$ cat src/rtl/geofence_arbiter.sv
// Round-robin arbiter that streams 7-point frames from two requesters into one geofence engine.
// Build option: define GEOFENCE_TIMEOUT_EN to add the err output and a 64-cycle WAIT timeout.
module geofence_arbiter (
    input  logic       clk,
    input  logic       reset,
    input  logic       req0,
    input  logic       req1,
    input  logic [9:0] pt0_X,
    input  logic [9:0] pt0_Y,
    input  logic [9:0] pt1_X,
    input  logic [9:0] pt1_Y,
    output logic       gnt0,
    output logic       gnt1,
    output logic       pt_ack,
    output logic       done0,
    output logic       done1,
    output logic       result,
    output logic       eng_reset,
    output logic [9:0] eng_X,
    output logic [9:0] eng_Y,
    input  logic       eng_valid,
`ifdef GEOFENCE_TIMEOUT_EN
    output logic       err,
`endif
    input  logic       eng_is_inside
);

    typedef enum logic [2:0] {
        S_IDLE,
        S_RST,
        S_LOAD,
        S_WAIT,
        S_DONE
    } state_t;

    localparam logic [2:0] LAST_PT = 3'd6;

    state_t     state_q;
    state_t     state_d;
    logic [1:0] gnt_q;
    logic [1:0] gnt_d;
    logic [2:0] cnt_q;
    logic [2:0] cnt_d;
    logic       rr_last_q;
    logic       rr_last_d;
    logic       result_q;
    logic       result_d;
    logic [1:0] pick;

`ifdef GEOFENCE_TIMEOUT_EN
    logic [5:0] tmo_q;
    logic [5:0] tmo_d;
    logic       err_q;
    logic       err_d;
`endif

    // When both request, the one not served last wins.
    always_comb begin
        pick = 2'b00;
        if (req0 && req1) begin
            pick = rr_last_q ? 2'b01 : 2'b10;
        end else if (req0) begin
            pick = 2'b01;
        end else if (req1) begin
            pick = 2'b10;
        end
    end

    always_comb begin
        state_d   = state_q;
        gnt_d     = gnt_q;
        cnt_d     = cnt_q;
        rr_last_d = rr_last_q;
        result_d  = result_q;
`ifdef GEOFENCE_TIMEOUT_EN
        tmo_d     = tmo_q;
        err_d     = err_q;
`endif
        unique case (state_q)
            S_IDLE: begin
                gnt_d = 2'b00;
                if (req0 || req1) begin
                    gnt_d   = pick;
                    state_d = S_RST;
                end
            end
            S_RST: begin
                cnt_d   = 3'd0;
                state_d = S_LOAD;
            end
            S_LOAD: begin
                if (cnt_q == LAST_PT) begin
                    cnt_d   = 3'd0;
                    state_d = S_WAIT;
`ifdef GEOFENCE_TIMEOUT_EN
                    tmo_d   = 6'd0;
`endif
                end else begin
                    cnt_d = cnt_q + 3'd1;
                end
            end
            S_WAIT: begin
                if (eng_valid) begin
                    result_d = eng_is_inside;
                    state_d  = S_DONE;
`ifdef GEOFENCE_TIMEOUT_EN
                    err_d    = 1'b0;
                end else if (tmo_q == 6'd63) begin
                    // Engine never answered: report outside with an error flag.
                    result_d = 1'b0;
                    err_d    = 1'b1;
                    state_d  = S_DONE;
                end else begin
                    tmo_d = tmo_q + 6'd1;
`endif
                end
            end
            S_DONE: begin
                rr_last_d = gnt_q[1];
                gnt_d     = 2'b00;
                state_d   = S_IDLE;
            end
            default: begin
                gnt_d   = 2'b00;
                state_d = S_IDLE;
            end
        endcase
    end

    always_ff @(posedge clk) begin
        if (reset) begin
            state_q   <= S_IDLE;
            gnt_q     <= 2'b00;
            cnt_q     <= 3'd0;
            rr_last_q <= 1'b1;
            result_q  <= 1'b0;
`ifdef GEOFENCE_TIMEOUT_EN
            tmo_q     <= 6'd0;
            err_q     <= 1'b0;
`endif
        end else begin
            state_q   <= state_d;
            gnt_q     <= gnt_d;
            cnt_q     <= cnt_d;
            rr_last_q <= rr_last_d;
            result_q  <= result_d;
`ifdef GEOFENCE_TIMEOUT_EN
            tmo_q     <= tmo_d;
            err_q     <= err_d;
`endif
        end
    end

    // Outputs are forced to their reset values for as long as reset is high.
    always_comb begin
        gnt0      = ~reset & gnt_q[0];
        gnt1      = ~reset & gnt_q[1];
        pt_ack    = ~reset & (state_q == S_LOAD);
        done0     = ~reset & (state_q == S_DONE) & gnt_q[0];
        done1     = ~reset & (state_q == S_DONE) & gnt_q[1];
        result    = ~reset & result_q;
        eng_reset = reset | (state_q == S_RST);
        eng_X     = 10'd0;
        eng_Y     = 10'd0;
        if (pt_ack) begin
            eng_X = gnt_q[1] ? pt1_X : pt0_X;
            eng_Y = gnt_q[1] ? pt1_Y : pt0_Y;
        end
`ifdef GEOFENCE_TIMEOUT_EN
        err       = ~reset & err_q;
`endif
    end

endmodule

$ cat config.mk
export PLATFORM = asap7
export DESIGN_NAME = geofence_arbiter
export DESIGN_NICKNAME = d
export VERILOG_FILES = /design/src/rtl/geofence_arbiter.sv
export SDC_FILE = /design/constraint.sdc
export NUM_CORES = 1
export LEC_CHECK = 0
export BUFFER_PORTS_ARGS = -buffer_cell BUFx2_ASAP7_75t_R
export CORE_AREA = 1 1 7.6 6.2
export CORNER = WC
export DETAILED_ROUTE_END_ITERATION = 8
export DIE_AREA = 0 0 8.6 7.2
export HOLD_SLACK_MARGIN = 12.0
export PLACE_DENSITY = 0.81
export SETUP_SLACK_MARGIN = 30.0
export SLEW_MARGIN = 30
export SYNTH_ARGS = -nofsm -noshare
export SYNTH_HDL_FRONTEND = slang
export SYNTH_SLANG_ARGS = --single-unit
$ cat constraint.sdc
# times in ps, capacitances in fF
create_clock -name clk -period 549 [get_ports clk]
set_input_delay 109.8 -clock clk [delete_from_list [all_inputs] [get_ports clk]]
set_output_delay 109.8 -clock clk [all_outputs]
set_load 2 [all_outputs]
==> results.sh, run 1 <==
export IMPL_cts_sinks=10
export IMPL_peakVddDrop_uv=775
export IMPL_setup_worst_path_class="in2out"
export IMPL_io_buffers=72
export IMPL_grt_ovfl_total=0
export IMPL_ant_nets=0
export IMPL_drtIter0Drc=24
export IMPL_cp_end_kind="primary output"
export IMPL_ctsResizeCount=0
export IMPL_via_count=1361
export IMPL_yosysUniqueCellTypes=29
export IMPL_drtPass1Iterations=2
export IMPL_die_h_um=7.20
export IMPL_start_util_pct=46.7
export IMPL_grt_setup_unrepaired="false"
export IMPL_final_net_count=248
export IMPL_rrSetupSlack_ps=220
export IMPL_combPwrFrac_pct=50.0
export IMPL_cp_startpoint="reset"
export IMPL_whs_path_depth=2
export IMPL_p_per_area_nw_per_um2=2930
export IMPL_ctsLongestPathBuffers=2
export IMPL_wl_per_cell_um=1.49
export IMPL_worst_slew_pin_transition_ps=194
export IMPL_grt_pass1_vias=1350
export IMPL_fin_util_pct=63.6
export IMPL_r2r_end="cnt_q[1]$_SDFFE_PP0P_"
export IMPL_io_pins=73
export IMPL_cts_root_buf="BUFx2"
export IMPL_pwr_share_seq_pct=33.9
export IMPL_pre_cts_slack_ps=60.6
export IMPL_cts_setup_buffers=0
export IMPL_fin_worst_skew_ps=3.53
export IMPL_worst_setup_path_start_kind="input pin"
export IMPL_power_mw=0.0591
export IMPL_layout_min_cycle_time_ps=491
export IMPL_track_usage_pct=7.07
export IMPL_yosysSeqAreaShare_pct=19.6
export IMPL_maxSlewViolCount=0
export IMPL_reg2reg_depth=5
export IMPL_cp_required_ps=439
export IMPL_hpwl_um=297
export IMPL_drc_errors=0
export IMPL_vias_per_cell=5.77
export IMPL_fp_row_count=18
export IMPL_cts_clk_slew_worst_paths_ps=27
export IMPL_p_clk_share_pct=16.2
export IMPL_core_um2=31.8
export IMPL_hp_class="in2reg"
export IMPL_setup_viol=0
export IMPL_grt_pass1_wl_um=575
export IMPL_synth_seq_cells=10
export IMPL_syn_nets=180
export IMPL_tns_ps=0
export IMPL_syn_area_per_cell_um2=0.111
export IMPL_area_growth_pct=36.1
export IMPL_syn_area_um2=14.8
export IMPL_fp_dieW_um=8.60
export IMPL_cts_tree="done"
export IMPL_clock_latency_ps=57
export IMPL_crit_fanout=21
export IMPL_cts_hold_buf=0
export IMPL_power_switching_mw=0.0189
export IMPL_numCtsBuffers=3
export IMPL_endpoint="eng_Y[2]"
export IMPL_h_tree_depth=1
export IMPL_grt_start_max_net_pins=22
export IMPL_drive_gt1_share_pct=65.5
export IMPL_wirelength_um=351
export IMPL_synth_cells=134
export IMPL_gp_congestion=0.544
export IMPL_yosys_warnings=1
export IMPL_antennaDiodeCount=0
export IMPL_swShare_pct=31.9
export IMPL_status="finished, final reports clean"
export IMPL_r2r_start="state_q[1]$_SDFFE_PP0P_"
export IMPL_cap_viol_max_count=0
export IMPL_worst_slack_ps=58.3
export IMPL_maxSlewHeadroom_pct=39.4
export IMPL_power_internal_mw=0.0399
export IMPL_final_hold_viol_count=0
export IMPL_arrival_ps=381
export IMPL_die_area_um2=61.9
export IMPL_max_freq_mhz=2040
export IMPL_fin_crit_sh_pct=89.4
export IMPL_leakage_nw=299
==> sequential cells by signal (all words and copies together), names as in the netlist <==
register and flops:
cnt_q 3, gnt_q 2, result_q 1, rr_last_q 1, state_q 3
==> worst max-delay path, cell delays in order <==
cell	delay (ps)
BUFx2	42
INVx3	29
AND4x2	112
AND2x2	49
BUFx2	31
==> cells in the mapped netlist (all sizes together) <==
cell    instances  area (µm²)
INV            11       0.510
AND2           43        4.34
OR3             4       0.350
OR4             1       0.102
NAND2           2       0.233
AO32            2       0.233
XOR2            1       0.175
OA21            1       0.102
NOR2            6       0.525
OR5             1       0.117
OAI21           1       0.117
XNOR2           1       0.175
AOI21           2       0.233
AND5            1       0.117
AND3            4       0.394
AO21           25        2.19
DFFHQN         10        2.92
OA211           1       0.117
BUF            13        1.46
AND4            4       0.437
==> placed cells by master, fill, tap and decap left out, drive strengths merged <==
cell	instances
BUF	79
AND5	1
INV	11
OA211	1
NOR2	6
OR4	1
OAI21	1
XOR2	1
OA21	1
AND2	43
OR3	4
AND4	4
AND3	4
XNOR2	1
AO21	25
AOI21	2
NAND2	2
OR5	1
AO32	2
DFFHQN	10
==> per-layer routing <==
metal | wire [µm] | global-route usage [%] | up-vias
M2 | 139 | 16.0 | 655
M7 | 0 | 0 | -
M5 | 31 | 2.63 | 0
M1 | - | - | 567
M4 | 38 | 3.71 | 35
M6 | 0 | 0 | 0
M3 | 141 | 12.4 | 104
==> cell type report <==
type                       instances  area, µm²
inverter                          11      0.510
sequential                        10       2.92
fill                             175       11.6
timing repair buffer              76       5.54
tap                               36       1.05
clock buffer                       3      0.219
multi-input combinational        100       9.96
==> power groups by stage <==
stage	combinational (mW)	sequential, mW	clock [mW]
2_1_floorplan	0.0245	0.0209	0
3_3_place_gp	0.0292	0.0206	0
3_5_place_dp	0.0295	0.0206	0
4_1_cts	0.0296	0.0200	0.00975
5_1_grt	0.0310	0.0201	0.0103
6_report	0.0295	0.0200	0.00954
==> worst min path at each step <==
stage / start / endpoint / slack [ps]
floorplan: cnt_q[0]$_SDFFE_PP0P_ / cnt_q[0]$_SDFFE_PP0P_ / 100
global placement: cnt_q[0]$_SDFFE_PP0P_ / cnt_q[0]$_SDFFE_PP0P_ / 105
detailed placement: cnt_q[0]$_SDFFE_PP0P_ / cnt_q[0]$_SDFFE_PP0P_ / 106
CTS: reset / cnt_q[0]$_SDFFE_PP0P_ / 84
global route: reset / cnt_q[0]$_SDFFE_PP0P_ / 84
finish: reset / cnt_q[0]$_SDFFE_PP0P_ / 84
==> cell families (layout without fill, tap and decap cells) <==
logic type / count (synthesis) / in the layout / synth area share [%]
flip-flops: 10 / 10 / 19.6
AO/OA/AOI/OAI: 32 / 32 / 20.1
XOR/XNOR: 2 / 2 / 2.36
buffers and inverters: 24 / 90 / 13.3
AND/OR/NAND/NOR: 66 / 66 / 44.6
==> stage by stage <==
| step | hold slack [ps] | instances | cell area, µm² |
|---|---|---|---|
| floorplan | 100 | 134 | 14.8 |
| global placement | 105 | 233 | 20.0 |
| detailed placement | 106 | 233 | 20.0 |
| CTS | 83.5 | 236 | 20.2 |
| global route | 83.6 | 236 | 20.2 |
| finish | 83.8 | 236 | 20.2 |
Note: power is estimated with default switching activity, not from simulation.
==> inputs of run 2 (changes only) <==
- CORE_AREA: 1 1 7.6 6.2 -> 1 1 7 6.6
- DIE_AREA: 0 0 8.6 7.2 -> 0 0 8 7.6
- PLACE_DENSITY: 0.81 -> 0.82
==> run 2 against run 1 <==
Fmax rose by 0.50%; first-iteration DRC count is 79% lower; utilization increased by 0.091 points; critical path depth did not move; clock skew increased by 0.14 ps; global-route usage grew 0.50 points; critical endpoint is now eng_X[9].
==> results.sh, run 2 (synthesized netlist as in run 1, its figures left out) <==
export IMPL_path_buf_inv=3
export IMPL_critPathMaxStageDelay_ps=113
export IMPL_cts_tree="done"
export IMPL_grt_setup_unrepaired="false"
export IMPL_h_tree_depth=1
export IMPL_final_common_cell="BUFx2"
export IMPL_start_util_pct=46.3
export IMPL_max_freq_mhz=2050
export IMPL_fp_dieW_um=8
export IMPL_io_pins=73
export IMPL_route_m4_wl_um=38
export IMPL_n_fill_cell=204
export IMPL_crit_path_frequent_cell="BUFx2"
export IMPL_drive_gt1_share_pct=65.7
export IMPL_vias_per_cell=5.79
export IMPL_p_per_area_nw_per_um2=3060
export IMPL_r2r_end="cnt_q[1]$_SDFFE_PP0P_"
export IMPL_worst_slew_pin_transition_ps=192
export IMPL_cts_hold_buf=0
export IMPL_ant_nets=0
export IMPL_die_area_um2=60.8
export IMPL_fin_crit_sh_pct=88.9
export IMPL_fp_row_count=20
export IMPL_hp_start="reset"
export IMPL_area_growth_pct=37.6
export IMPL_leakage_nw=301
export IMPL_rrSetupSlack_ps=216
export IMPL_io_buffers=72
export IMPL_gp_congestion=0.516
export IMPL_peakVddDrop_uv=861
export IMPL_power_mw=0.0625
export IMPL_cap_viol_max_count=0
export IMPL_setup_viol=0
export IMPL_critPathTopFamily="simple AND/OR/NAND/NOR gates"
export IMPL_fin_worst_skew_ps=3.66
export IMPL_final_net_count=248
export IMPL_crit_chain="BUFx2 > INVx3 > AND4x2 > AND2x2 > BUFx2"
export IMPL_die_h_um=7.60
export IMPL_multi_input_area_um2=9.96
export IMPL_status="finished, final reports clean"
export IMPL_wl_m3_um=166
export IMPL_hp_class="in2reg"
export IMPL_grt_pass1_vias=1415
export IMPL_tns_ps=0
export IMPL_track_usage_pct=7.57
export IMPL_reg_largest_list="cnt_q (3), state_q (3), gnt_q (2)"
export IMPL_whs_path_depth=2
export IMPL_grt_start_max_net_pins=22
export IMPL_hold_path_end="cnt_q[0]$_SDFFE_PP0P_"
export IMPL_layout_min_cycle_time_ps=488
export IMPL_clock_latency_ps=58
export IMPL_cts_sinks=10
export IMPL_r2r_start="state_q[1]$_SDFFE_PP0P_"
export IMPL_cp_slowest_cell="AND4x2"
export IMPL_crit_fanout=21
export IMPL_core_um2=32.1
export IMPL_grt_pass1_wl_um=601
export IMPL_cts_setup_buffers=0
export IMPL_hpwl_um=315
export IMPL_drtIter0Drc=5
export IMPL_reg2reg_depth=5
export IMPL_cts_root_buf="BUFx2"
export IMPL_regArea_um2=2.92
export IMPL_drtPass1Iterations=2
export IMPL_arrival_ps=378
export IMPL_worst_setup_path_start_kind="input pin"
export IMPL_ctsLongestPathBuffers=2
export IMPL_fin_util_pct=63.7
export IMPL_hold_slack_ps=83.1
export IMPL_cp_required_ps=439
export IMPL_antennaDiodeCount=0
export IMPL_grt_ovfl_total=0
export IMPL_wl_per_cell_um=1.53
export IMPL_ctsResizeCount=0
export IMPL_numCtsBuffers=3
export IMPL_via_count=1396
export IMPL_wirelength_um=368
export IMPL_cp_end_kind="primary output"
export IMPL_maxSlewViolCount=0
export IMPL_cts_clk_slew_worst_paths_ps=31
export IMPL_setup_worst_path_class="in2out"
export IMPL_wl_m2_um=118
export IMPL_final_cell_mix="BUFx2 (79), AND2x2 (33), AO21x1 (25)"
export IMPL_maxSlewHeadroom_pct=39.9
export IMPL_drc_errors=0
export IMPL_final_hold_viol_count=0
-- run 2: stage by stage --
step | cell area, µm² | instances | setup slack [ps]
finish | 20.4 | 241 | 60.8
global route | 20.4 | 241 | 49.8
CTS | 20.4 | 241 | 60.8
detailed placement | 20.1 | 237 | 60.9
global placement | 20.1 | 237 | 67.2
floorplan | 14.8 | 134 | 144
-- run 2: worst max path at each step --
stage / start / end / slack, ps / cells after the start
finish: reset / eng_X[9] / 61 / 5
CTS: reset / eng_Y[1] / 61 / 5
global placement: reset / eng_Y[7] / 67 / 5
detailed placement: reset / eng_Y[3] / 61 / 5
global route: reset / eng_Y[1] / 50 / 5
floorplan: reset / eng_Y[0] / 144 / 5
-- run 2: area by class of cell --
class / instances / share of cell area, %
timing repair buffer: 76 / 27.1
clock buffer: 4 / 1.64
sequential: 10 / 14.3
inverter: 11 / 2.50
tap: 40 / 5.71
multi-input combinational: 100 / 48.8
-- run 2: power by group --
part / switching (mW) / internal (mW) / leakage [nW]
registers: 0.000796 / 0.0192 / 27.2
logic: 0.0130 / 0.0163 / 269
clock network: 0.00594 / 0.00693 / 4.71
total: 0.0197 / 0.0424 / 301
-- run 2: per-layer routing --
metal / global-route usage [%] / vias up / share of wire, %
M1: - / 569 / -
M2: 14.2 / 673 / 32
M3: 15.6 / 107 / 45
M4: 2.73 / 47 / 10
M5: 4.65 / 0 / 12
M6: 0 / 0 / 0
M7: 0 / - / 0
==> inputs of run 3 (changes only) <==
- clock period: 549 -> 590 ps (I/O delays scaled with it)
==> run 3 against run 2 <==
Via count is 0.29% lower; cell count did not move; first-iteration DRC count rose to 3.2 times the previous value; sequential share of layout area unchanged; flip-flop and latch count unchanged; critical path type unchanged; critical endpoint is now eng_Y[8]; highest routed layer unchanged.
==> results.sh, run 3 (synthesized netlist as in run 1, its figures left out) <==
export IMPL_status="finished, final reports clean"
export IMPL_gp_congestion=0.519
export IMPL_worst_setup_path_start_kind="input pin"
export IMPL_p_clk_share_pct=20.7
export IMPL_track_usage_pct=7.10
export IMPL_final_net_count=248
export IMPL_area_growth_pct=37.6
export IMPL_crit_fanout=21
export IMPL_leakage_nw=301
export IMPL_reg2reg_depth=5
export IMPL_cts_tree="done"
export IMPL_maxSlewViolCount=0
export IMPL_numCtsBuffers=3
export IMPL_final_common_cell="BUFx2"
export IMPL_grt_pass1_vias=1374
export IMPL_maxSlewHeadroom_pct=38.6
export IMPL_core_um2=32.1
export IMPL_fp_dieW_um=8
export IMPL_drc_errors=0
export IMPL_cts_root_buf="BUFx2"
export IMPL_reg_largest_list="cnt_q (3), state_q (3), gnt_q (2)"
export IMPL_ctsResizeCount=0
export IMPL_p_per_area_nw_per_um2=2850
export IMPL_cap_viol_max_count=0
export IMPL_cp_end_kind="primary output"
export IMPL_wirelength_um=361
export IMPL_layout_min_cycle_time_ps=503
export IMPL_worst_slew_pin_transition_ps=197
export IMPL_via_count=1392
export IMPL_setup_worst_path_class="in2out"
export IMPL_hpwl_um=310
export IMPL_io_buffers=72
export IMPL_power_switching_mw=0.0185
export IMPL_clock_latency_ps=58
export IMPL_final_hold_viol_count=0
export IMPL_ant_nets=0
export IMPL_drtPass1Iterations=2
export IMPL_hp_class="in2reg"
export IMPL_power_internal_mw=0.0395
export IMPL_wl_per_cell_um=1.50
export IMPL_drtIter0Drc=16
export IMPL_pre_cts_slack_ps=86.5
export IMPL_io_pins=73
export IMPL_fin_worst_skew_ps=4.04
export IMPL_cp_required_ps=472
export IMPL_cts_clk_slew_worst_paths_ps=32
export IMPL_antennaDiodeCount=0
export IMPL_combPwrFrac_pct=47.4
export IMPL_whs_path_depth=2
export IMPL_final_cell_mix="BUFx2 (79), AND2x2 (33), AO21x1 (25)"
export IMPL_ctsLongestPathBuffers=2
export IMPL_grt_pass1_wl_um=571
export IMPL_die_h_um=7.60
export IMPL_n_fill_cell=185
export IMPL_max_freq_mhz=1990
export IMPL_start_util_pct=46.3
export IMPL_grt_setup_unrepaired="false"
export IMPL_tns_ps=0
export IMPL_setup_viol=0
export IMPL_grt_ovfl_total=0
export IMPL_peakVddDrop_uv=741
export IMPL_cts_sinks=10
export IMPL_cts_hold_buf=0
export IMPL_die_area_um2=60.8
export IMPL_fp_row_count=20
export IMPL_pwr_share_seq_pct=31.9
export IMPL_grt_start_max_net_pins=22
export IMPL_swShare_pct=31.8
export IMPL_drive_gt1_share_pct=65.7
export IMPL_fin_crit_sh_pct=85.2
export IMPL_h_tree_depth=1
export IMPL_vias_per_cell=5.78
export IMPL_worst_slack_ps=87.4
export IMPL_cts_setup_buffers=0
export IMPL_arrival_ps=385
-- run 3: cell counts in the layout (fill, tap and decap cells not counted) --
No cell type changed its count.
-- run 3: worst max-delay path: stages --
cell and delay (ps):
BUFx2 42, INVx3 28, AND4x2 111, AND2x2 48, BUFx2 31
-- run 3: worst paths after layout --
path	startpoint	to	slack, ps
max	reset	eng_Y[8]	87
min	reset	cnt_q[0]$_SDFFE_PP0P_	89
max reg2reg	state_q[1]$_SDFFE_PP0P_	cnt_q[1]$_SDFFE_PP0P_	256
min reg2reg	cnt_q[0]$_SDFFE_PP0P_	cnt_q[0]$_SDFFE_PP0P_	108
-- run 3: final cells by class --
class	instances	area [µm²]	share of cell area [%]
Tap cell	40	1.17	5.71
Sequential cell	10	2.92	14.3
Inverter	11	0.510	2.50
Clock buffer	4	0.335	1.64
Multi-Input combinational cell	100	9.96	48.8
Timing Repair Buffer	76	5.54	27.1
-- run 3: stage by stage --
step	total power [mW]	std cells	utilization, %	instance area [µm²]	hold WS, ps
CTS	0.0585	241	63.7	20.4	88.1
floorplan	0.0423	134	-	14.8	100
global route	0.0600	241	63.7	20.4	88.8
global placement	0.0463	237	62.6	20.1	105
detailed placement	0.0469	237	62.6	20.1	106
finish	0.0583	241	63.7	20.4	88.6
-- run 3: power groups by stage --
stage | Sequential, mW | Combinational [mW] | Clock [mW]
2_1_floorplan | 0.0194 | 0.0228 | 0
3_3_place_gp | 0.0192 | 0.0271 | 0
3_5_place_dp | 0.0192 | 0.0277 | 0
4_1_cts | 0.0186 | 0.0278 | 0.0121
5_1_grt | 0.0187 | 0.0288 | 0.0125
6_report | 0.0186 | 0.0276 | 0.0121
-- run 3: metal layers --
metal	vias up	GRT usage (%)	wire length, µm
M7	-	0	0
M1	569	-	-
M6	0	0	0
M2	675	14.5	123
M5	0	4.65	46
M4	43	2.13	35
M3	105	13.8	156
